This design was run with modified .lib files in place of the original ASAP7 PDK's. Gate delays, capacitances and power were changed (see the excerpt below), so these are not the results of the original ASAP7. The PDK's .lef, .gds and wire RC files are unchanged.

`config.mk`:
```
export PLATFORM = asap7
export DESIGN_NAME = slot_fsm
export DESIGN_NICKNAME = d
export VERILOG_FILES = /design/src/rtl/slot_pkg.sv /design/src/rtl/slot_fsm_blink.sv /design/src/rtl/slot_fsm.sv
export SDC_FILE = /design/constraint.sdc
export NUM_CORES = 1
export LEC_CHECK = 0
export BC_NLDM_LIB_FILES = /design/modified/asap7sc7p5t_AO_RVT_FF_nldm_211120.lib /design/modified/asap7sc7p5t_INVBUF_RVT_FF_nldm_220122.lib /design/modified/asap7sc7p5t_OA_RVT_FF_nldm_211120.lib /design/modified/asap7sc7p5t_SIMPLE_RVT_FF_nldm_211120.lib /design/modified/asap7sc7p5t_SEQ_RVT_FF_nldm_220123.lib
export BUFFER_PORTS_ARGS = -buffer_cell BUFx2_ASAP7_75t_R
export CORE_UTILIZATION = 49
export CORNER = BC
export CTS_BUF_LIST = BUFx8_ASAP7_75t_R
export DETAILED_ROUTE_END_ITERATION = 8
export PLACE_DENSITY = 0.78
export SLEW_MARGIN = 20
export SYNTH_ARGS = -nofsm -noshare
export SYNTH_HDL_FRONTEND = slang
export SYNTH_SLANG_ARGS = --single-unit
```
`constraint.sdc`:
```
# times in ps, capacitances in fF
create_clock -name clk -period 116 [get_ports clk]
set_clock_uncertainty 20 [all_clocks]
set_input_delay 5.8 -clock clk [delete_from_list [all_inputs] [get_ports clk]]
set_output_delay 5.8 -clock clk [all_outputs]
set_load 5 [all_outputs]
```
`src/rtl/slot_pkg.sv`:
```
// Shared types and constants for the slot machine controller.
// The optional buzzer is enabled by defining SLOT_FSM_BUZZER_EN.
package slot_pkg;

  localparam int NUM_DIGITS = 3;
  localparam int DIGIT_W    = 4;
  localparam logic [DIGIT_W-1:0] BLANK_DIGIT = 4'd10;
  localparam int SLOW_DIV   = 4;
  localparam int SLOW_CNT_W = $clog2(SLOW_DIV);

  typedef enum logic [1:0] {
    ST_SET  = 2'd0,
    ST_RUN  = 2'd1,
    ST_STOP = 2'd2,
    ST_WIN  = 2'd3
  } state_t;

  typedef logic [NUM_DIGITS-1:0][DIGIT_W-1:0] digits_t;

  // Raw 4-bit compare: codes 11-15 are matched like any other value.
  function automatic logic all_equal(input digits_t d);
    logic eq;
    eq = 1'b1;
    for (int i = 1; i < NUM_DIGITS; i++) begin
      if (d[i] != d[0]) eq = 1'b0;
    end
    return eq;
  endfunction

endpackage

```
`src/rtl/slot_fsm_blink.sv`:
```
// Blink phase generator: synchronizes blinkClk, detects its rising edges and
// derives a fast phase (every edge) and a slow phase (every SLOW_DIV edges).
module blink_gen
  import slot_pkg::*;
(
  input  logic clk,
  input  logic rst,
  input  logic i_blink,
  input  logic i_clear,
  output logic o_fast,
  output logic o_slow
);

  logic                  r_sync1;
  logic                  r_sync2;
  logic                  r_sync_prev;
  logic                  r_fast;
  logic                  r_slow;
  logic [SLOW_CNT_W-1:0] r_cnt;
  logic                  w_rise;

  assign w_rise = r_sync2 & ~r_sync_prev;

  always_ff @(posedge clk or negedge rst) begin
    if (!rst) begin
      r_sync1     <= 1'b0;
      r_sync2     <= 1'b0;
      r_sync_prev <= 1'b0;
    end else begin
      r_sync1     <= i_blink;
      r_sync2     <= r_sync1;
      r_sync_prev <= r_sync2;
    end
  end

  // Clear has priority so a restart always begins in the "shown" phase.
  always_ff @(posedge clk or negedge rst) begin
    if (!rst) begin
      r_fast <= 1'b0;
      r_slow <= 1'b0;
      r_cnt  <= '0;
    end else if (i_clear) begin
      r_fast <= 1'b0;
      r_slow <= 1'b0;
      r_cnt  <= '0;
    end else if (w_rise) begin
      r_fast <= ~r_fast;
      if (r_cnt == SLOW_CNT_W'(SLOW_DIV - 1)) begin
        r_slow <= ~r_slow;
        r_cnt  <= '0;
      end else begin
        r_cnt <= r_cnt + 1'b1;
      end
    end
  end

  assign o_fast = r_fast;
  assign o_slow = r_slow;

endmodule

```
`src/rtl/slot_fsm.sv`:
```
// Slot machine controller: SET -> RUN -> STOP -> (WIN) with blinking display.
// Define SLOT_FSM_BUZZER_EN to drive the buzzer while in WIN.
module slot_fsm
  import slot_pkg::*;
(
  input  logic                                 clk,
  input  logic                                 rst,
  input  logic                                 button,
  input  logic                                 blinkClk,
  input  logic [NUM_DIGITS-1:0][DIGIT_W-1:0]   slotNums,
  output logic [NUM_DIGITS-1:0][DIGIT_W-1:0]   displayNums,
  output logic                                 slotRunning,
  output logic                                 buzzer
);

  state_t  r_state;
  state_t  w_state_next;
  logic    r_btn_prev;
  logic    w_press;
  logic    w_equal;
  logic    w_fast;
  logic    w_slow;
  logic    w_clear;
  digits_t r_disp;
  digits_t w_disp_next;
  digits_t w_blank;

  genvar gi;
  generate
    for (gi = 0; gi < NUM_DIGITS; gi++) begin : g_blank
      assign w_blank[gi] = BLANK_DIGIT;
    end
  endgenerate

  assign w_press = button & ~r_btn_prev;
  assign w_equal = all_equal(slotNums);

  blink_gen u_blink (
    .clk     (clk),
    .rst     (rst),
    .i_blink (blinkClk),
    .i_clear (w_clear),
    .o_fast  (w_fast),
    .o_slow  (w_slow)
  );

  always_ff @(posedge clk or negedge rst) begin
    if (!rst) begin
      r_state    <= ST_SET;
      r_btn_prev <= 1'b0;
      r_disp     <= '0;
    end else begin
      r_state    <= w_state_next;
      r_btn_prev <= button;
      r_disp     <= w_disp_next;
    end
  end

  // A press always wins over an equality seen in the same STOP cycle.
  always_comb begin
    w_state_next = r_state;
    case (r_state)
      ST_SET:  if (w_press) w_state_next = ST_RUN;
      ST_RUN:  if (w_press) w_state_next = ST_STOP;
      ST_STOP: begin
        if (w_press)      w_state_next = ST_RUN;
        else if (w_equal) w_state_next = ST_WIN;
      end
      ST_WIN:  if (w_press) w_state_next = ST_RUN;
      default: w_state_next = ST_SET;
    endcase
    w_clear = (w_state_next == ST_RUN);
  end

  always_comb begin
    w_disp_next = '0;
    slotRunning = 1'b0;
    case (r_state)
      ST_SET:  w_disp_next = '0;
      ST_RUN: begin
        w_disp_next = slotNums;
        slotRunning = 1'b1;
      end
      ST_STOP: w_disp_next = w_fast ? w_blank : slotNums;
      ST_WIN:  w_disp_next = w_slow ? w_blank : slotNums;
      default: w_disp_next = '0;
    endcase
  end

  assign displayNums = r_disp;

`ifdef SLOT_FSM_BUZZER_EN
  assign buzzer = (r_state == ST_WIN);
`else
  assign buzzer = 1'b0;
`endif

endmodule

```
`asap7_excerpts/config.mk`:
```
# Excerpt of asap7/config.mk
# The design's config.mk overrides what is set with ?=.
export DONT_USE_CELLS          = *x1p*_ASAP7* *xp*_ASAP7*
export DONT_USE_CELLS          += SDF* ICG*
export MIN_ROUTING_LAYER       ?= M2
export MIN_CLK_ROUTING_LAYER   ?= M4
export MAX_ROUTING_LAYER       ?= M7
```
`asap7_excerpts/tech.lef`:
```
# Excerpt of asap7/lef/asap7_tech_1x_201209.lef
LAYER M2
  TYPE ROUTING ;
  DIRECTION HORIZONTAL ;
  WIDTH 0.018 ;
  PITCH 0.045 0.036 ;
END M2
LAYER M3
  TYPE ROUTING ;
  DIRECTION VERTICAL ;
  PITCH 0.036 ;
  WIDTH 0.018 ;
END M3
LAYER M4
  TYPE ROUTING ;
  DIRECTION HORIZONTAL ;
  PITCH 0.048 ;
  WIDTH 0.024 ;
END M4
LAYER M5
  TYPE ROUTING ;
  DIRECTION VERTICAL ;
  PITCH 0.048 ;
  WIDTH 0.024 ;
END M5
LAYER M6
  TYPE ROUTING ;
  DIRECTION HORIZONTAL ;
  PITCH 0.064 ;
  WIDTH 0.032 ;
END M6
LAYER M7
  TYPE ROUTING ;
  DIRECTION VERTICAL ;
  PITCH 0.064 ;
  WIDTH 0.032 ;
  TYPE ROUTING ;
  DIRECTION VERTICAL ;
END M7
# Excerpt of asap7/lef/asap7sc7p5t_28_R_1x_220121a.lef
SITE asap7sc7p5t
  CLASS CORE ;
  SIZE 0.054 BY 0.270 ;
END asap7sc7p5t
```
`asap7_excerpts/setRC.tcl`:
```
# Excerpt of asap7/setRC.tcl
# kohm/um and fF/um, for estimates until the routed wires are extracted.
set_layer_rc -layer M2 -resistance 4.62311E-02 -capacitance 1.84542E-01
set_layer_rc -layer M3 -resistance 3.63251E-02 -capacitance 1.53955E-01
set_layer_rc -layer M4 -resistance 2.03083E-02 -capacitance 1.89434E-01
set_layer_rc -layer M5 -resistance 1.93005E-02 -capacitance 1.71593E-01
set_layer_rc -layer M6 -resistance 1.18619E-02 -capacitance 1.76146E-01
set_layer_rc -layer M7 -resistance 1.25311E-02 -capacitance 1.47030E-01
set_wire_rc -signal -resistance 3.23151E-02 -capacitance 1.73323E-01
set_wire_rc -clock -resistance 5.13971E-02 -capacitance 1.44549E-01
```
`asap7_excerpts/modified/cells.lib`:
```
/* modified .lib: these are not the original PDK's values */
/* Excerpt of the modified library that the flow read. It holds, for a selection of cell families,
   the type with the most instances after synthesis of the first run. It also covers part of the
   worst setup path after layout of the first run. Delay tables are given for some arcs of that
   path, cut to the rows and columns near its slews and loads. Of an arc's conditions, only those
   that set its delay on the path are kept. The other tables are samples, cut to their first index
   points. Units and nominal conditions, the same in each file, are given once. Everything else is
   left out. */
/* /design/modified/asap7sc7p5t_AO_RVT_FF_nldm_211120.lib (modified) */
library (asap7sc7p5t_AO_RVT_FF_nldm_211120) {
  delay_model : table_lookup;
  capacitive_load_unit (1,ff);
  leakage_power_unit : "1pW";
  time_unit : "1ps";
  voltage_unit : "1V";
  nom_voltage : 0.77;
  lu_table_template (delay_template_7x7_x1) {
    variable_1 : input_net_transition;
    variable_2 : total_output_net_capacitance;
  }
  power_lut_template (power_template_7x7_x1) {
    variable_1 : input_transition_time;
    variable_2 : total_output_net_capacitance;
  }
  cell (AO21x1_ASAP7_75t_R) {
    area : 0.08748;
    leakage_power () {
      value : 98.4181;
    }
    pin (Y) {
      direction : output;
      function : "(A1 * A2) + (B)";
      max_capacitance : 46.08;
      timing () {
        related_pin : "A1";
        timing_sense : positive_unate;
        timing_type : combinational;
        cell_rise (delay_template_7x7_x1) {
          index_1 ("5, 10");
          index_2 ("0.72, 1.44, 2.88");
          values ( \
            "9.59829, 11.369, 14.5405", \
            "10.2817, 12.0553, 15.2226" \
          );
        }
      }
      internal_power () {
        related_pin : "B";
        when : "(!A1 * !A2)";
        rise_power (power_template_7x7_x1) {
          index_1 ("5, 10, 20");
          index_2 ("0.72, 1.44");
          values ( \
            "0.0734922, 0.0769496", \
            "0.0699634, 0.0728084", \
            "0.0678972, 0.0704761" \
          );
        }
      }
    }
    pin (A1) {
      direction : input;
      capacitance : 0.75641;
      rise_capacitance : 0.75641;
      fall_capacitance : 0.746148;
    }
    pin (A2) {
      direction : input;
      capacitance : 0.773691;
      rise_capacitance : 0.773691;
      fall_capacitance : 0.773481;
    }
    pin (B) {
      direction : input;
      capacitance : 0.774045;
      rise_capacitance : 0.764718;
      fall_capacitance : 0.774045;
    }
  }
}
/* /design/modified/asap7sc7p5t_INVBUF_RVT_FF_nldm_220122.lib (modified) */
library (asap7sc7p5t_INVBUF_RVT_FF_nldm_211120) {
  lu_table_template (delay_template_7x7_x1) {
    variable_1 : input_net_transition;
    variable_2 : total_output_net_capacitance;
  }
  power_lut_template (power_template_7x7_x1) {
    variable_1 : input_transition_time;
    variable_2 : total_output_net_capacitance;
  }
  cell (BUFx3_ASAP7_75t_R) {
    area : 0.08748;
    pin (Y) {
      direction : output;
      function : "A";
      max_capacitance : 92.16;
      timing () {
        related_pin : "A";
        timing_sense : positive_unate;
        timing_type : combinational;
        cell_fall (delay_template_7x7_x1) {
          index_1 ("10, 20");
          index_2 ("2.88, 5.76");
          values ( \
            "11.0886, 13.0395", \
            "13.3065, 15.2611" \
          );
        }
      }
    }
    pin (A) {
      direction : input;
      capacitance : 0.78367;
      rise_capacitance : 0.783504;
      fall_capacitance : 0.78367;
    }
  }
  cell (BUFx6f_ASAP7_75t_R) {
    area : 0.1458;
    leakage_power () {
      value : 247.883;
    }
    pin (Y) {
      direction : output;
      function : "A";
      max_capacitance : 184.32;
    }
    pin (A) {
      direction : input;
      capacitance : 1.50647;
      rise_capacitance : 1.50647;
      fall_capacitance : 1.50247;
    }
  }
  cell (INVx1_ASAP7_75t_R) {
    area : 0.04374;
    leakage_power () {
      value : 37.8348;
    }
    pin (Y) {
      direction : output;
      function : "!A";
      max_capacitance : 46.08;
      internal_power () {
        related_pin : "A";
        rise_power (power_template_7x7_x1) {
          index_1 ("5, 10");
          index_2 ("0.72, 1.44");
          values ( \
            "0.0827404, 0.085215", \
            "0.0796648, 0.0811541" \
          );
        }
      }
    }
    pin (A) {
      direction : input;
      capacitance : 0.861482;
      rise_capacitance : 0.861434;
      fall_capacitance : 0.861482;
    }
  }
  cell (INVx4_ASAP7_75t_R) {
    area : 0.08748;
    pin (Y) {
      direction : output;
      function : "!A";
      max_capacitance : 184.32;
      timing () {
        related_pin : "A";
        timing_sense : negative_unate;
        timing_type : combinational;
        cell_rise (delay_template_7x7_x1) {
          index_1 ("10, 20");
          index_2 ("2.88, 5.76, 11.52");
          values ( \
            "5.79947, 7.88245, 11.4501", \
            "7.61411, 10.3369, 14.5376" \
          );
        }
      }
    }
    pin (A) {
      direction : input;
      capacitance : 3.26756;
      rise_capacitance : 3.26756;
      fall_capacitance : 3.26291;
    }
  }
}
/* /design/modified/asap7sc7p5t_OA_RVT_FF_nldm_211120.lib (modified) */
library (asap7sc7p5t_OA_RVT_FF_nldm_211120) {
  lu_table_template (delay_template_7x7_x1) {
    variable_1 : input_net_transition;
    variable_2 : total_output_net_capacitance;
  }
  cell (OA21x2_ASAP7_75t_R) {
    area : 0.10206;
    leakage_power () {
      value : 120.761;
    }
    pin (Y) {
      direction : output;
      function : "(A1 * B) + (A2 * B)";
      max_capacitance : 92.16;
      timing () {
        related_pin : "A1";
        timing_sense : positive_unate;
        timing_type : combinational;
        cell_rise (delay_template_7x7_x1) {
          index_1 ("5, 10, 20");
          index_2 ("1.44, 2.88, 5.76");
          values ( \
            "9.78366, 11.3666, 14.0782", \
            "10.6979, 12.2812, 14.9906", \
            "12.4506, 14.0176, 16.7215" \
          );
        }
      }
    }
    pin (A1) {
      direction : input;
      capacitance : 0.643091;
      rise_capacitance : 0.634525;
      fall_capacitance : 0.643091;
    }
    pin (A2) {
      direction : input;
      capacitance : 0.67443;
      rise_capacitance : 0.67443;
      fall_capacitance : 0.674358;
    }
    pin (B) {
      direction : input;
      capacitance : 0.661774;
      rise_capacitance : 0.661774;
      fall_capacitance : 0.654422;
    }
  }
}
/* /design/modified/asap7sc7p5t_SIMPLE_RVT_FF_nldm_211120.lib (modified) */
library (asap7sc7p5t_SIMPLE_RVT_FF_nldm_250407) {
  lu_table_template (delay_template_7x7) {
    variable_1 : input_net_transition;
    variable_2 : total_output_net_capacitance;
  }
  cell (AND2x2_ASAP7_75t_R) {
    area : 0.08748;
    cell_leakage_power : 115.151;
    leakage_power () {
      value : 115.151;
    }
    pin (Y) {
      direction : output;
      function : "(A * B)";
      max_capacitance : 92.16;
    }
    pin (A) {
      direction : input;
      capacitance : 0.63339;
      rise_capacitance : 0.63339;
      fall_capacitance : 0.620744;
    }
    pin (B) {
      direction : input;
      capacitance : 0.646252;
      rise_capacitance : 0.645276;
      fall_capacitance : 0.646252;
    }
  }
  cell (AND2x4_ASAP7_75t_R) {
    area : 0.1458;
    pin (Y) {
      direction : output;
      function : "(A * B)";
      max_capacitance : 184.32;
      timing () {
        related_pin : "A";
        timing_sense : positive_unate;
        timing_type : combinational;
        cell_rise (delay_template_7x7) {
          index_1 ("5, 10");
          index_2 ("2.88, 5.76");
          values ( \
            "8.92023, 10.4943", \
            "9.53429, 11.1087" \
          );
        }
      }
    }
    pin (A) {
      direction : input;
      capacitance : 1.26368;
      rise_capacitance : 1.26368;
      fall_capacitance : 1.23836;
    }
    pin (B) {
      direction : input;
      capacitance : 1.21778;
      rise_capacitance : 1.21561;
      fall_capacitance : 1.21778;
    }
  }
  cell (AND3x2_ASAP7_75t_R) {
    area : 0.10206;
    pin (Y) {
      direction : output;
      function : "(A * B * C)";
      max_capacitance : 92.16;
      timing () {
        related_pin : "B";
        timing_sense : positive_unate;
        timing_type : combinational;
        cell_rise (delay_template_7x7) {
          index_1 ("10, 20");
          index_2 ("1.44, 2.88, 5.76");
          values ( \
            "13.5205, 15.3661, 18.4254", \
            "14.7812, 16.6264, 19.6791" \
          );
        }
      }
    }
    pin (A) {
      direction : input;
      capacitance : 0.732621;
      rise_capacitance : 0.731657;
      fall_capacitance : 0.732621;
    }
    pin (B) {
      direction : input;
      capacitance : 0.685815;
      rise_capacitance : 0.685815;
      fall_capacitance : 0.673512;
    }
    pin (C) {
      direction : input;
      capacitance : 0.72298;
      rise_capacitance : 0.72298;
      fall_capacitance : 0.709717;
    }
  }
  cell (NAND2x1_ASAP7_75t_R) {
    area : 0.08748;
    cell_leakage_power : 90.5483;
    leakage_power () {
      value : 90.5483;
    }
    pin (Y) {
      direction : output;
      function : "(!A) + (!B)";
      max_capacitance : 46.08;
      timing () {
        related_pin : "A";
        timing_sense : negative_unate;
        timing_type : combinational;
        cell_rise (delay_template_7x7) {
          index_1 ("5, 10, 20");
          index_2 ("0.72, 1.44");
          values ( \
            "5.35091, 6.73247", \
            "6.48185, 7.87166", \
            "8.48307, 10.1367" \
          );
        }
      }
    }
    pin (A) {
      direction : input;
      capacitance : 1.20846;
      rise_capacitance : 1.20846;
      fall_capacitance : 1.17075;
    }
    pin (B) {
      direction : input;
      capacitance : 1.21022;
      rise_capacitance : 1.20841;
      fall_capacitance : 1.21022;
    }
  }
  cell (NOR2x1_ASAP7_75t_R) {
    area : 0.08748;
    cell_leakage_power : 59.176;
    leakage_power () {
      value : 59.176;
    }
    pin (Y) {
      direction : output;
      function : "(!A * !B)";
      max_capacitance : 46.08;
      timing () {
        related_pin : "A";
        timing_sense : negative_unate;
        timing_type : combinational;
        cell_rise (delay_template_7x7) {
          index_1 ("5, 10");
          index_2 ("0.72, 1.44, 2.88");
          values ( \
            "4.46188, 5.70414, 8.13384", \
            "5.26333, 6.54524, 8.9871" \
          );
        }
      }
    }
    pin (A) {
      direction : input;
      capacitance : 0.969602;
      rise_capacitance : 0.936948;
      fall_capacitance : 0.969602;
    }
    pin (B) {
      direction : input;
      capacitance : 0.982729;
      rise_capacitance : 0.982729;
      fall_capacitance : 0.980985;
    }
  }
  cell (OR3x1_ASAP7_75t_R) {
    area : 0.08748;
    cell_leakage_power : 100.473;
    leakage_power () {
      value : 100.473;
    }
    pin (Y) {
      direction : output;
      function : "(A) + (B) + (C)";
      max_capacitance : 46.08;
      timing () {
        related_pin : "A";
        timing_sense : positive_unate;
        timing_type : combinational;
        cell_rise (delay_template_7x7) {
          index_1 ("5, 10");
          index_2 ("0.72, 1.44");
          values ( \
            "6.59045, 7.96363", \
            "7.51885, 8.89376" \
          );
        }
      }
    }
    pin (A) {
      direction : input;
      capacitance : 0.568715;
      rise_capacitance : 0.568715;
      fall_capacitance : 0.567646;
    }
    pin (B) {
      direction : input;
      capacitance : 0.533473;
      rise_capacitance : 0.52327;
      fall_capacitance : 0.533473;
    }
    pin (C) {
      direction : input;
      capacitance : 0.562253;
      rise_capacitance : 0.550852;
      fall_capacitance : 0.562253;
    }
  }
  cell (TIEHIx1_ASAP7_75t_R) {
    area : 0.04374;
    cell_leakage_power : 1.09835;
    leakage_power () {
      value : 1.09835;
    }
    pin (H) {
      direction : output;
      function : "1";
    }
  }
  cell (XOR2x1_ASAP7_75t_R) {
    area : 0.17496;
    cell_leakage_power : 243.297;
    leakage_power () {
      value : 243.297;
    }
    pin (Y) {
      direction : output;
      function : "(A * !B) + (!A * B)";
      max_capacitance : 46.08;
      timing () {
        related_pin : "A";
        timing_sense : positive_unate;
        timing_type : combinational;
        when : "!B";
        cell_rise (delay_template_7x7) {
          index_1 ("5, 10, 20");
          index_2 ("2.88, 5.76, 11.52");
          values ( \
            "14.49, 20.273, 31.6132", \
            "15.63, 21.4157, 32.7718", \
            "17.4827, 23.2725, 34.6405" \
          );
        }
      }
    }
    pin (A) {
      direction : input;
      capacitance : 1.61543;
      rise_capacitance : 1.61543;
      fall_capacitance : 1.60331;
    }
    pin (B) {
      direction : input;
      capacitance : 1.61207;
      rise_capacitance : 1.61207;
      fall_capacitance : 1.55374;
    }
  }
}
/* /design/modified/asap7sc7p5t_SEQ_RVT_FF_nldm_220123.lib (modified) */
library (asap7sc7p5t_SEQ_RVT_FF_nldm_220123) {
  lu_table_template (delay_template_7x7) {
    variable_1 : input_net_transition;
    variable_2 : total_output_net_capacitance;
  }
  power_lut_template (passive_power_template_7x1) {
    variable_1 : input_transition_time;
  }
  cell (DFFASRHQNx1_ASAP7_75t_R) {
    area : 0.37908;
    leakage_power () {
      value : 194.484;
    }
    pin (QN) {
      direction : output;
      function : "IQN";
      max_capacitance : 46.08;
      timing () {
        related_pin : "CLK";
        timing_sense : non_unate;
        timing_type : rising_edge;
        cell_fall (delay_template_7x7) {
          index_1 ("5, 10, 20");
          index_2 ("0.72, 1.44");
          values ( \
            "31.7745, 35.1834", \
            "33.1075, 36.5208", \
            "35.5454, 38.9533" \
          );
        }
      }
    }
    pin (CLK) {
      direction : input;
      capacitance : 0.583656;
      rise_capacitance : 0.583656;
      fall_capacitance : 0.583431;
      internal_power () {
        when : "(!D * !RESETN * !SETN * !QN)";
        rise_power (passive_power_template_7x1) {
          index_1 ("5, 10");
          values ( \
            "0.20739, 0.204389" \
          );
        }
      }
    }
    pin (D) {
      direction : input;
      capacitance : 0.723178;
      rise_capacitance : 0.723178;
      fall_capacitance : 0.719793;
    }
    pin (RESETN) {
      direction : input;
      capacitance : 0.931374;
      rise_capacitance : 0.931374;
      fall_capacitance : 0.928351;
    }
    pin (SETN) {
      direction : input;
      capacitance : 1.35077;
      rise_capacitance : 1.34805;
      fall_capacitance : 1.35077;
    }
    ff (IQN,IQNN) {
      clear : "!SETN";
      clocked_on : "CLK";
      next_state : "!D";
      preset : "!RESETN";
    }
  }
}
```
(results with the modified .lib)
* After elaboration in Yosys (flattened, before gate mapping)
Index checks and enable logic that the tools add are counted.
** Cells by class
- Add/sub/neg operators :: 1
- Equal/unequal tests :: 7
- Muxes and demuxes :: 19
- Bitwise operators :: 6
- Reduce and logical (&&, ||, !) cells :: 5
** Operators with widths (count)
- $pmux 12 s4 :: 1
- $mux 12 :: 2
- $mux 2 :: 7
- $mux 1 :: 8
- $ne 4x4->1 :: 2
- $eq 2x2->1 const B :: 3
- $pmux 2 s3 :: 1
- $eq 2x1->1 const B :: 2
- $not 1->1 :: 4
- $reduce_bool 2->1 :: 2
- $add 2x1->2 const B :: 1
- $and 1x1->1 :: 2
- $logic_not 2->1 :: 1
- $reduce_and 2->1 :: 1
- $reduce_or 2->1 :: 1
** Storage, ports and cells
- Register bits :: 22
- Output and inout port bits :: 14

* Longest topological paths before layout
Gate-level depths: netlist of the first run.
- Word-level depth :: 9
- Mapped depth :: 5
- Mapped depth without buffers :: 4

* Modules after synthesis
A second synthesis of the first run with hierarchy kept.
** Unflattened totals
- Cells, all modules :: 104
- Area, all modules :: 15.688 µm²
** Modules (own cells, without submodules)
- slot_fsm :: times used 1, cells each 77, area an instance 11.227 µm²
- blink_gen :: times used 1, cells each 27, area an instance 4.461 µm²

* Worst setup path after synthesis of the first run
OpenSTA, ideal clock, no wires.
- Path kind :: register to register
- Start point :: register r_state[0]
- End point :: register u_blink.r_fast, in the netlist u_blink.o_fast
- Setup time :: 12.6 ps
- Data arrival time :: 103.5 ps
- Data required time :: 83.4 ps
- Setup slack :: -20.1 ps
- Stages on the path, launching flop included :: 5
- Buffers on the path :: 0
- Period minus slack after synthesis :: 136.1 ps
- Cell sequence :: DFFASRHQNx1 -> INVx4 -> AND2x4 -> XOR2x1 -> AND3x2
** Between the ends
- Word-level cells in the longest chain between the ends :: 5
- Elaborated cells between the ends (all ways) :: 13
- Classes of those cells :: 4 x eq/ne; 6 x mux; 3 x reduce/logical
** RTL lines
- start, declared :: line slot_fsm.sv:16 : state_t r_state;
- start signal, assigned :: line slot_fsm.sv:53 : r_state <= w_state_next;
- $eq 2x2->1 (tied with other cells) :: line slot_fsm.sv:62 : case (r_state)
- $reduce_or 2->1 (no source line) or $mux 2 (tied branches)
- $pmux 2 s3 * :: line slot_fsm.sv:62
- $eq 2x1->1 * :: line slot_fsm.sv:72 : w_clear = (w_state_next == ST_RUN);
- $mux 1 or $reduce_bool 2->1 (tied branches)
- end signal, assigned :: line slot_fsm_blink.sv:47 : r_fast <= ~r_fast;
- end, declared :: line slot_fsm_blink.sv:17 : logic r_fast;
Every way passes the cells marked *; elsewhere a longest branch is shown, timed or not.
A chain may end at the register's enable or synchronous reset.

* Worst setup path in the final report of the first run
- Start point :: register r_state[0]
- End point :: register u_blink.r_cnt[1]
** Between the ends
- Word-level cells in the longest chain between the ends :: 5
- Elaborated cells between the ends (all ways) :: 13
- Classes of those cells :: 4 x eq/ne; 6 x mux; 3 x reduce/logical
** RTL lines
- $eq 2x2->1 (tied with other cells) :: line slot_fsm.sv:62
- $reduce_or 2->1 (no source line) or $mux 2 (tied branches)
- $pmux 2 s3 * :: line slot_fsm.sv:62
- $eq 2x1->1 * :: line slot_fsm.sv:72
- $mux 2 or $reduce_bool 2->1 (tied branches)
- end signal, assigned :: line slot_fsm_blink.sv:52 : r_cnt <= r_cnt + 1'b1;
- end, declared :: line slot_fsm_blink.sv:19 : logic [SLOW_CNT_W-1:0] r_cnt;
Marks and branches as above.

* Use of the excerpt's cells after synthesis of the first run
** Cells by type
- DFFASRHQNx1 :: count 22, area of all instances 8.340 µm²
- INVx1 :: count 17, area of all instances 0.744 µm²
- AO21x1 :: count 12, area of all instances 1.050 µm²
- AND2x2 :: count 7, area of all instances 0.612 µm²
- NAND2x1 :: count 5, area of all instances 0.437 µm²
- AND3x2 :: count 3, area of all instances 0.306 µm²
- OA21x2 :: count 3, area of all instances 0.306 µm²
- NOR2x1 :: count 3, area of all instances 0.262 µm²
- OR3x1 :: count 2, area of all instances 0.175 µm²
- XOR2x1 :: count 1, area of all instances 0.175 µm²
- AND2x4 :: count 1, area of all instances 0.146 µm²
- BUFx6f :: count 1, area of all instances 0.146 µm²
- INVx4 :: count 1, area of all instances 0.087 µm²
- TIEHIx1 :: count 1, area of all instances 0.044 µm²
- types not in the excerpt (14) :: count 16, area of all instances 1.793 µm²
- all cells :: count 95, area of all instances 14.624 µm²

* Worst setup path after layout of the first run, arc by arc
With extracted wires. A load is pins plus wire; the timer also models wire resistance, so a delay can differ from the table's value at that load.
** Start of the path
- Path kind :: register to register
- Clock arrival at the launching flip-flop :: 24.6 ps
** Arc by arc
- DFFASRHQNx1 :: arc CLK -> QN, transitions rise -> fall, wire delay to the input 0.0 ps, input slew 9.4 ps, fanout 1, load capacitance 0.98 fF, arc delay 34.2 ps, arrival at the output 58.8 ps
- BUFx3 :: arc A -> Y, transitions fall -> fall, wire delay to the input 0.1 ps, input slew 13.8 ps, fanout 3, load capacitance 5.25 fF, arc delay 13.0 ps, arrival at the output 71.9 ps
- INVx4 :: arc A -> Y, transitions fall -> rise, wire delay to the input 1.1 ps, input slew 10.1 ps, fanout 4, load capacitance 4.17 fF, arc delay 6.6 ps, arrival at the output 79.6 ps
- AND2x4 :: arc A -> Y, transitions rise -> rise, wire delay to the input 0.5 ps, input slew 8.7 ps, fanout 2, load capacitance 3.74 fF, arc delay 9.6 ps, arrival at the output 89.7 ps
- XOR2x1 :: arc A -> Y, transitions rise -> rise, wire delay to the input 0.6 ps, input slew 6.6 ps, fanout 4, load capacitance 3.24 fF, arc delay 15.4 ps, arrival at the output 105.7 ps
- AND3x2 :: arc B -> Y, transitions rise -> rise, wire delay to the input 0.3 ps, input slew 19.1 ps, fanout 1, load capacitance 1.11 fF, arc delay 14.2 ps, arrival at the output 120.2 ps
** End of the path
- Data arrival time :: 120.3 ps
- Data required time :: 109.7 ps
- Setup slack :: -10.7 ps

(results with the modified .lib)
==> results.md, run 1 <==
- Status: complete, but fails checks
- Violated checks: setup timing
- Die area: 55.68 µm²
- Critical path endpoint category: flop
- Min-delay src: blinkClk
- Reg2reg setup slack: -11 ps
- Buf+Inv Stages, Crit Path: 2
- CTS sink cnt: 22
- Kind of critical path: reg -> reg
- RSZ-0062 raised after global routing: yes
- Clock latency on the worst-skew pair: 25 ps
- RR Startpoint: r_state[0]$_DFF_PN0_
- Critical Path Max Stage Delay: 34 ps
- GR Util M4: 3.768%
- DR WL/cell: 1.645 µm
- Synth cell types: 28
- Critical Path RT: 110 ps
- Share of post-route cells with drive strength above 1: 58.48%
- Synth Flop Type: DFFASRHQNx1
- Final hold slack: 0.1524 ps
- Die Span X: 7.462 µm
- Post-synthesis sequential area ratio: 57.03%
- Root Driver: BUFx8
- Post-route ant nets: 0
- Max Cap Viol: 0
- Final Critical Period: 126.7 ps
- Fin crit share: 109.2%
- Commonest cells after routing, fill and taps aside: BUFx2 (91), DFFASRHQNx1 (22), TIEHIx1 (22)
- Cell chain of the critical path: BUFx3, INVx4, AND2x4, XOR2x1, AND3x2
- M2 usage: 18.27%
- Drt first pass iters: 2
- Std-Cell Rows: 19
- Die height: 7.462 µm
- Max Transition Viols Final: 0
- Starting density of the core: 52.79%
- Cells after DPL: 192
- CTS buffer count: 3
- CTS tree: built
- Yosys top cell area share: 57.03%
- Detailed-route wire length: 431 µm
- Antenna Cells: 0
- Power Density: 35230 nW/µm²
- H-Tree Level Count: 1
- Drt drc: 0
- Largest net degree at the start of global routing: 23
- Via count: 1454
- GRT Max-Usage Layer: M3
- M3 GRT Util: 21.89%
- Most common cell after layout, fill and taps aside: BUFx2
- Hold Path Cell Cnt: 6
- RD Place Congestion: 0.5201
- Post-Syn Area: 14.62 µm²
- Setup Slack @ Placement: -9.331 ps
- Static leakage: 0.01326 µW
- Worst slew pin tran: 56.04 ps
- GRT Total Usage: 9.896%
- Vias in the first global route: 1405
- Setup ws final: -10.68 ps
- Nets: 241
- Final Setup Violations: 17
- Post-synth ARST share: 100.0%
- Max VDD drop: 19300 µV
- IO Pins: 30
- Hold Crit Class: in -> reg
- FILL cells: 82
- Crit Path Max Fanout: 4
- Most area-consuming cells after synthesis: DFFASRHQNx1 (57%), AO21x1 (7.2%), INVx1 (5.1%)
- Vias per cell: 5.550
- Worst-path clk slew: 10 ps
- CP Launch Type: flop
- CP top delay family: flip-flops
- HPWL after detailed placement: 205.5 µm
- First-pass GRT wire length: 681 µm
- Count of buffers from port buffering: 28
- Finished Layout Cells: 262
- Largest area contributor in the netlist: DFFASRHQNx1
- Post-Syn Area per Cell: 0.1539 µm²
- Crit path DAT: 120 ps
- TNS Setup: -120.6 ps
- CTS Buffer Depth: 2
- CP max-delay cell: DFFASRHQNx1
- Flip-flop and latch count after synthesis: 22
- Final Hold Fails: 0
- Finished Core Util: 90.95%
- Max frequency: 7894 MHz
- P&R area growth vs syn: 72.28%
- Synth warnings: 1
- Mapped Cells: 95
- Area of the core: 27.70 µm²
- Max-slew headroom: 82.49%
- Detailed router's first-iteration violation count: 14
- Worst R2R End: u_blink.r_cnt[1]$_DFFE_PN0P_
- Grt total ovfl: 0
- Worst Reg2Reg Path Length in Cells: 5
- Hold path endpoint: u_blink.r_sync1$_DFF_PN0_
-- worst max path at each step --
stage	depth (start not counted)	slack, ps	start	endpoint
after floorplan	4	-20	r_state[0]$_DFF_PN0_	u_blink.o_fast$_DFFE_PN0P_
after global placement	4	-7	u_blink.r_sync_prev$_DFF_PN0_	u_blink.o_slow$_DFFE_PN0P_
after detailed placement	4	-9	u_blink.r_sync_prev$_DFF_PN0_	u_blink.o_slow$_DFFE_PN0P_
after CTS	4	-8	u_blink.r_sync_prev$_DFF_PN0_	u_blink.o_slow$_DFFE_PN0P_
after global routing	5	-12	r_state[0]$_DFF_PN0_	u_blink.r_cnt[1]$_DFFE_PN0P_
final	5	-11	r_state[0]$_DFF_PN0_	u_blink.r_cnt[1]$_DFFE_PN0P_
-- power by group --
part           switching, µW  internal [µW]
logic                    300            149
clock network            103           92.4
registers               36.2            207
-- synth_stat cells, types with 2 or more instances --
| master | number |
|---|---|
| AND2x2 | 7 |
| AND3x2 | 3 |
| AO21x1 | 12 |
| DFFASRHQNx1 | 22 |
| INVx1 | 17 |
| INVx2 | 2 |
| NAND2x1 | 5 |
| NOR2x1 | 3 |
| OA21x2 | 3 |
| OAI21x1 | 2 |
| OR3x1 | 2 |
-- metal layers --
metal | vias up | wire [µm] | share of wire, %
M1 | 531 | - | -
M4 | 24 | 56 | 13
M3 | 145 | 221 | 51
M7 | - | 0 | 0
M5 | 0 | 24 | 5.6
M6 | 0 | 0 | 0
M2 | 754 | 129 | 30
-- worst min-delay path, delay by kind of cell --
| family | cells | cell delay (ps) |
|---|---|---|
| buffers and inverters | 6 | 49 |
-- logic make-up (layout without fill, tap and decap cells) --
family / count (synthesis) / after routing / synth area share [%]
and+or+nand+nor: 27 / 27 / 18.05
DFF: 22 / 22 / 57.03
buffers and inverters: 22 / 130 / 7.976
AOI/OAI and AO/OA: 20 / 20 / 14.06
other: 2 / 23 / 0.5982
xor gates and xnor gates: 2 / 2 / 2.293
-- sequential cells by signal, indices dropped and copies added (netlist names) --
signal	flops
displayNums	12
u_blink.r_sync1	1
r_state	2
r_btn_prev	1
u_blink.r_cnt	2
u_blink.r_sync2	1
u_blink.o_slow	1
u_blink.r_sync_prev	1
u_blink.o_fast	1
-- through the flow --
stage               power [µW]  cell area (µm²)
floorplan                520.5            15.60
global placement         626.3            19.58
detailed placement       634.0            19.58
CTS                      870.6            25.12
global route             911.3            25.19
finish                   887.5            25.19
-- repair_timing --
action,4_1_cts,5_1_grt
hold endpoints to repair,42,1
setup buffers,2,1
pin swaps,4,0
hold buffers,63,1
resized for setup,3,0
endpoints found under the setup margin,16,19
-- area by class of cell --
cell class                      count  area (µm²)  area share [%]
Clock buffer                        4      0.6998           2.778
Timing Repair Buffer              106       8.004           31.77
Sequential cell                    22       8.340           33.10
Tap cell                           38       1.108           4.398
Tie cell                           23       1.006           3.993
Inverter                           20      0.9477           3.762
Multi-Input combinational cell     49       5.088           20.20
Note: power is estimated with default switching activity, not from simulation.
==> inputs of run 2 (changes only) <==
- TNS_END_PERCENT: unset -> 5
(results with the modified .lib)
==> run 2 against run 1 <==
- the flow finishes with violations (hold timing, setup timing)
- highest routed layer unchanged
- clock-buffer cell count fell by 1
- fmax decreased by 1.7%
- critical path depth did not move
- clock power down 14%
- utilization down 1.6 points
- critical path type unchanged
- combinational power about the same
- first-iteration DRC count rose to 4.1 times the previous value
- critical endpoint is now u_blink.o_fast$_DFFE_PN0P_
- final cell count down 1.5%
- register-to-register slack lost 2 ps
==> results.md, run 2 (synthesized netlist as in run 1, its figures left out) <==
- Status: complete, but fails checks
- Violated checks: hold timing, setup timing
- Final Hold Fails: 1 (+1)
- Post-route ant nets: 0 (unchanged)
- Nets: 238 (-1.2%)
- P&R area growth vs syn: 69.29%
- Share of post-route cells with drive strength above 1: 57.73% (-0.75 points)
- Max frequency: 7758 MHz (-1.7%)
- IO Pins: 30 (unchanged)
- Std-Cell Rows: 19 (unchanged)
- Fin crit share: 111.1% (+1.9 points)
- Final hold slack: -0.2567 ps (-0.4091 ps)
- Kind of critical path: reg -> reg
- Critical path endpoint category: flop
- Max VDD drop: 17650 µV (-8.6%)
- Max Cap Viol: 0 (unchanged)
- Area after DPL: 19.35 µm² (-1.2%)
- CTS tree: built
- FILL cells: 83 (+1.2%)
- Count of buffers from port buffering: 28 (unchanged)
- Final Setup Violations: 19 (+2)
- Detailed-route wire length: 463 µm (+7.4%)
- First-pass GRT wire length: 735 µm (+7.9%)
- Final Total Pwr: 864.0 µW (-2.6%)
- Root Driver: BUFx8
- Grt total ovfl: 0 (unchanged)
- Most common cell after layout, fill and taps aside: BUFx2
- Setup ws final: -12.90 ps (-2.224 ps)
- Area of the core: 27.70 µm² (unchanged)
- Clock latency on the worst-skew pair: 26 ps (about the same)
- Max-slew headroom: 81.84% (-0.64 points)
- Largest net degree at the start of global routing: 23 (unchanged)
- TNS Setup: -145.4 ps (-24.85 ps)
- Critical Path RT: 109 ps (about the same)
- DR WL/cell: 1.795 µm (+9.1%)
- Max Transition Viols Final: 0 (unchanged)
- GRT Max-Usage Layer: M3
- Finished layout cell area: 24.76 µm² (-1.7%)
- H-Tree Level Count: 1 (unchanged)
- Die area: 55.68 µm² (unchanged)
- Detailed router's first-iteration violation count: 58 (+44)
- Die height: 7.462 µm (unchanged)
- Finished Layout Cells: 258 (-1.5%)
- Reg area: 8.340 µm² (unchanged)
- Commonest cells after routing, fill and taps aside: BUFx2 (91), DFFASRHQNx1 (22), TIEHIx1 (22)
- CTS buffer count: 3 (unchanged)
- HPWL after detailed placement: 198.2 µm (-3.6%)
- Vias in the first global route: 1452 (+3.3%)
- M2 usage: 19.65% (+1.4 points)
- GRT Total Usage: 10.42% (+0.52 points)
- Crit Path Max Fanout: 4 (unchanged)
- Crit path DAT: 122 ps (+2 ps)
- Static leakage: 0.01281 µW (-3.4%)
- Power Density: 34900 nW/µm² (-0.93%)
- Antenna Cells: 0 (unchanged)
- Multi-input gate area: 5.088 µm² (unchanged)
- Cells after DPL: 190 (-1.0%)
- Worst slew pin tran: 58.11 ps (+2.062 ps)
- Drt first pass iters: 2 (unchanged)
- CP Launch Type: flop
- Worst-path clk slew: 13 ps (+3 ps)
- M3 GRT Util: 23.49% (+1.6 points)
- Setup Slack @ Placement: -8.912 ps (+0.4199 ps)
- Vias per cell: 5.733 (+3.3%)
- RD Place Congestion: 0.5164 (-0.71%)
- Drt drc: 0 (unchanged)
- Hold Crit Class: in -> reg
- CTS sink cnt: 22 (unchanged)
- CTS Buffer Depth: 2 (unchanged)
- Starting density of the core: 52.79% (unchanged)
- GR Util M4: 3.116% (-0.65 points)
- Via count: 1479 (+1.7%)
- Final Critical Period: 128.9 ps (+2.224 ps)
- Die Span X: 7.462 µm (unchanged)
- Max reg flops: 12 (unchanged)
- RSZ-0062 raised after global routing: yes
[run 2: critical path, cell delays in order, from the launching register on]
cell and delay (ps):
DFFASRHQNx1 34, BUFx3 13, INVx4 6, AND2x4 10
XOR2x1 16, AND3x2 14
[run 2: power by group]
part / switching, µW / internal [µW] / leakage [µW] / total [µW]
Clock: 98.1 / 69.8 / 0.000434 / 168
Combinational: 305 / 148 / 0.00981 / 452
Sequential: 37.0 / 207 / 0.00257 / 244
[run 2: area by class of cell]
cell class	instances	share of cell area, %
flip-flops and latches	22	33.69
well taps	38	4.476
inverters	20	3.828
multi-input cells	49	20.55
repair buffers	103	31.27
tie cells	23	4.064
clock buffers	3	2.120
[run 2: routing by layer]
metal / vias up / routed length [µm]
M1: 524 / -
M2: 758 / 134
M3: 166 / 237
M4: 31 / 61
M5: 0 / 29
M6: 0 / 0
M7: - / 0
[run 2: worst paths after layout]
path / from / endpoint / slack, ps / cells past startpoint
min in group asynchronous: rst / r_state[0]$_DFF_PN0_ / 7 / 6
max in group asynchronous: rst / u_blink.r_sync_prev$_DFF_PN0_ / 54 / 6
hold reg to reg: u_blink.r_sync1$_DFF_PN0_ / u_blink.r_sync2$_DFF_PN0_ / 9 / 1
setup / recovery: r_state[0]$_DFF_PN0_ / u_blink.o_fast$_DFFE_PN0P_ / -13 / 5
hold / removal: slotNums[10] / displayNums[10]$_DFF_PN0_ / -0.3 / 6
setup reg to reg: r_state[0]$_DFF_PN0_ / u_blink.o_fast$_DFFE_PN0P_ / -13 / 5
[run 2: metrics by stage]
stage,utilization (%),hold slack [ps]
after floorplan,-,-28.91
after detailed placement,69.84,-14.76
after global routing,89.37,0.1263
after global placement,69.84,-14.78
after CTS,89.05,0.5063
final,89.37,-0.2567
[run 2: timing repair]
| action | 4_1_cts | 5_1_grt |
|---|---|---|
| setup buffers | 0 | 1 |
| gates resized for setup | 4 | 0 |
| endpoints found under the hold margin | 42 | 0 |
| hold buffers | 64 | 0 |
| pin swaps | 9 | 2 |
| endpoints found under the setup margin | 16 | 18 |
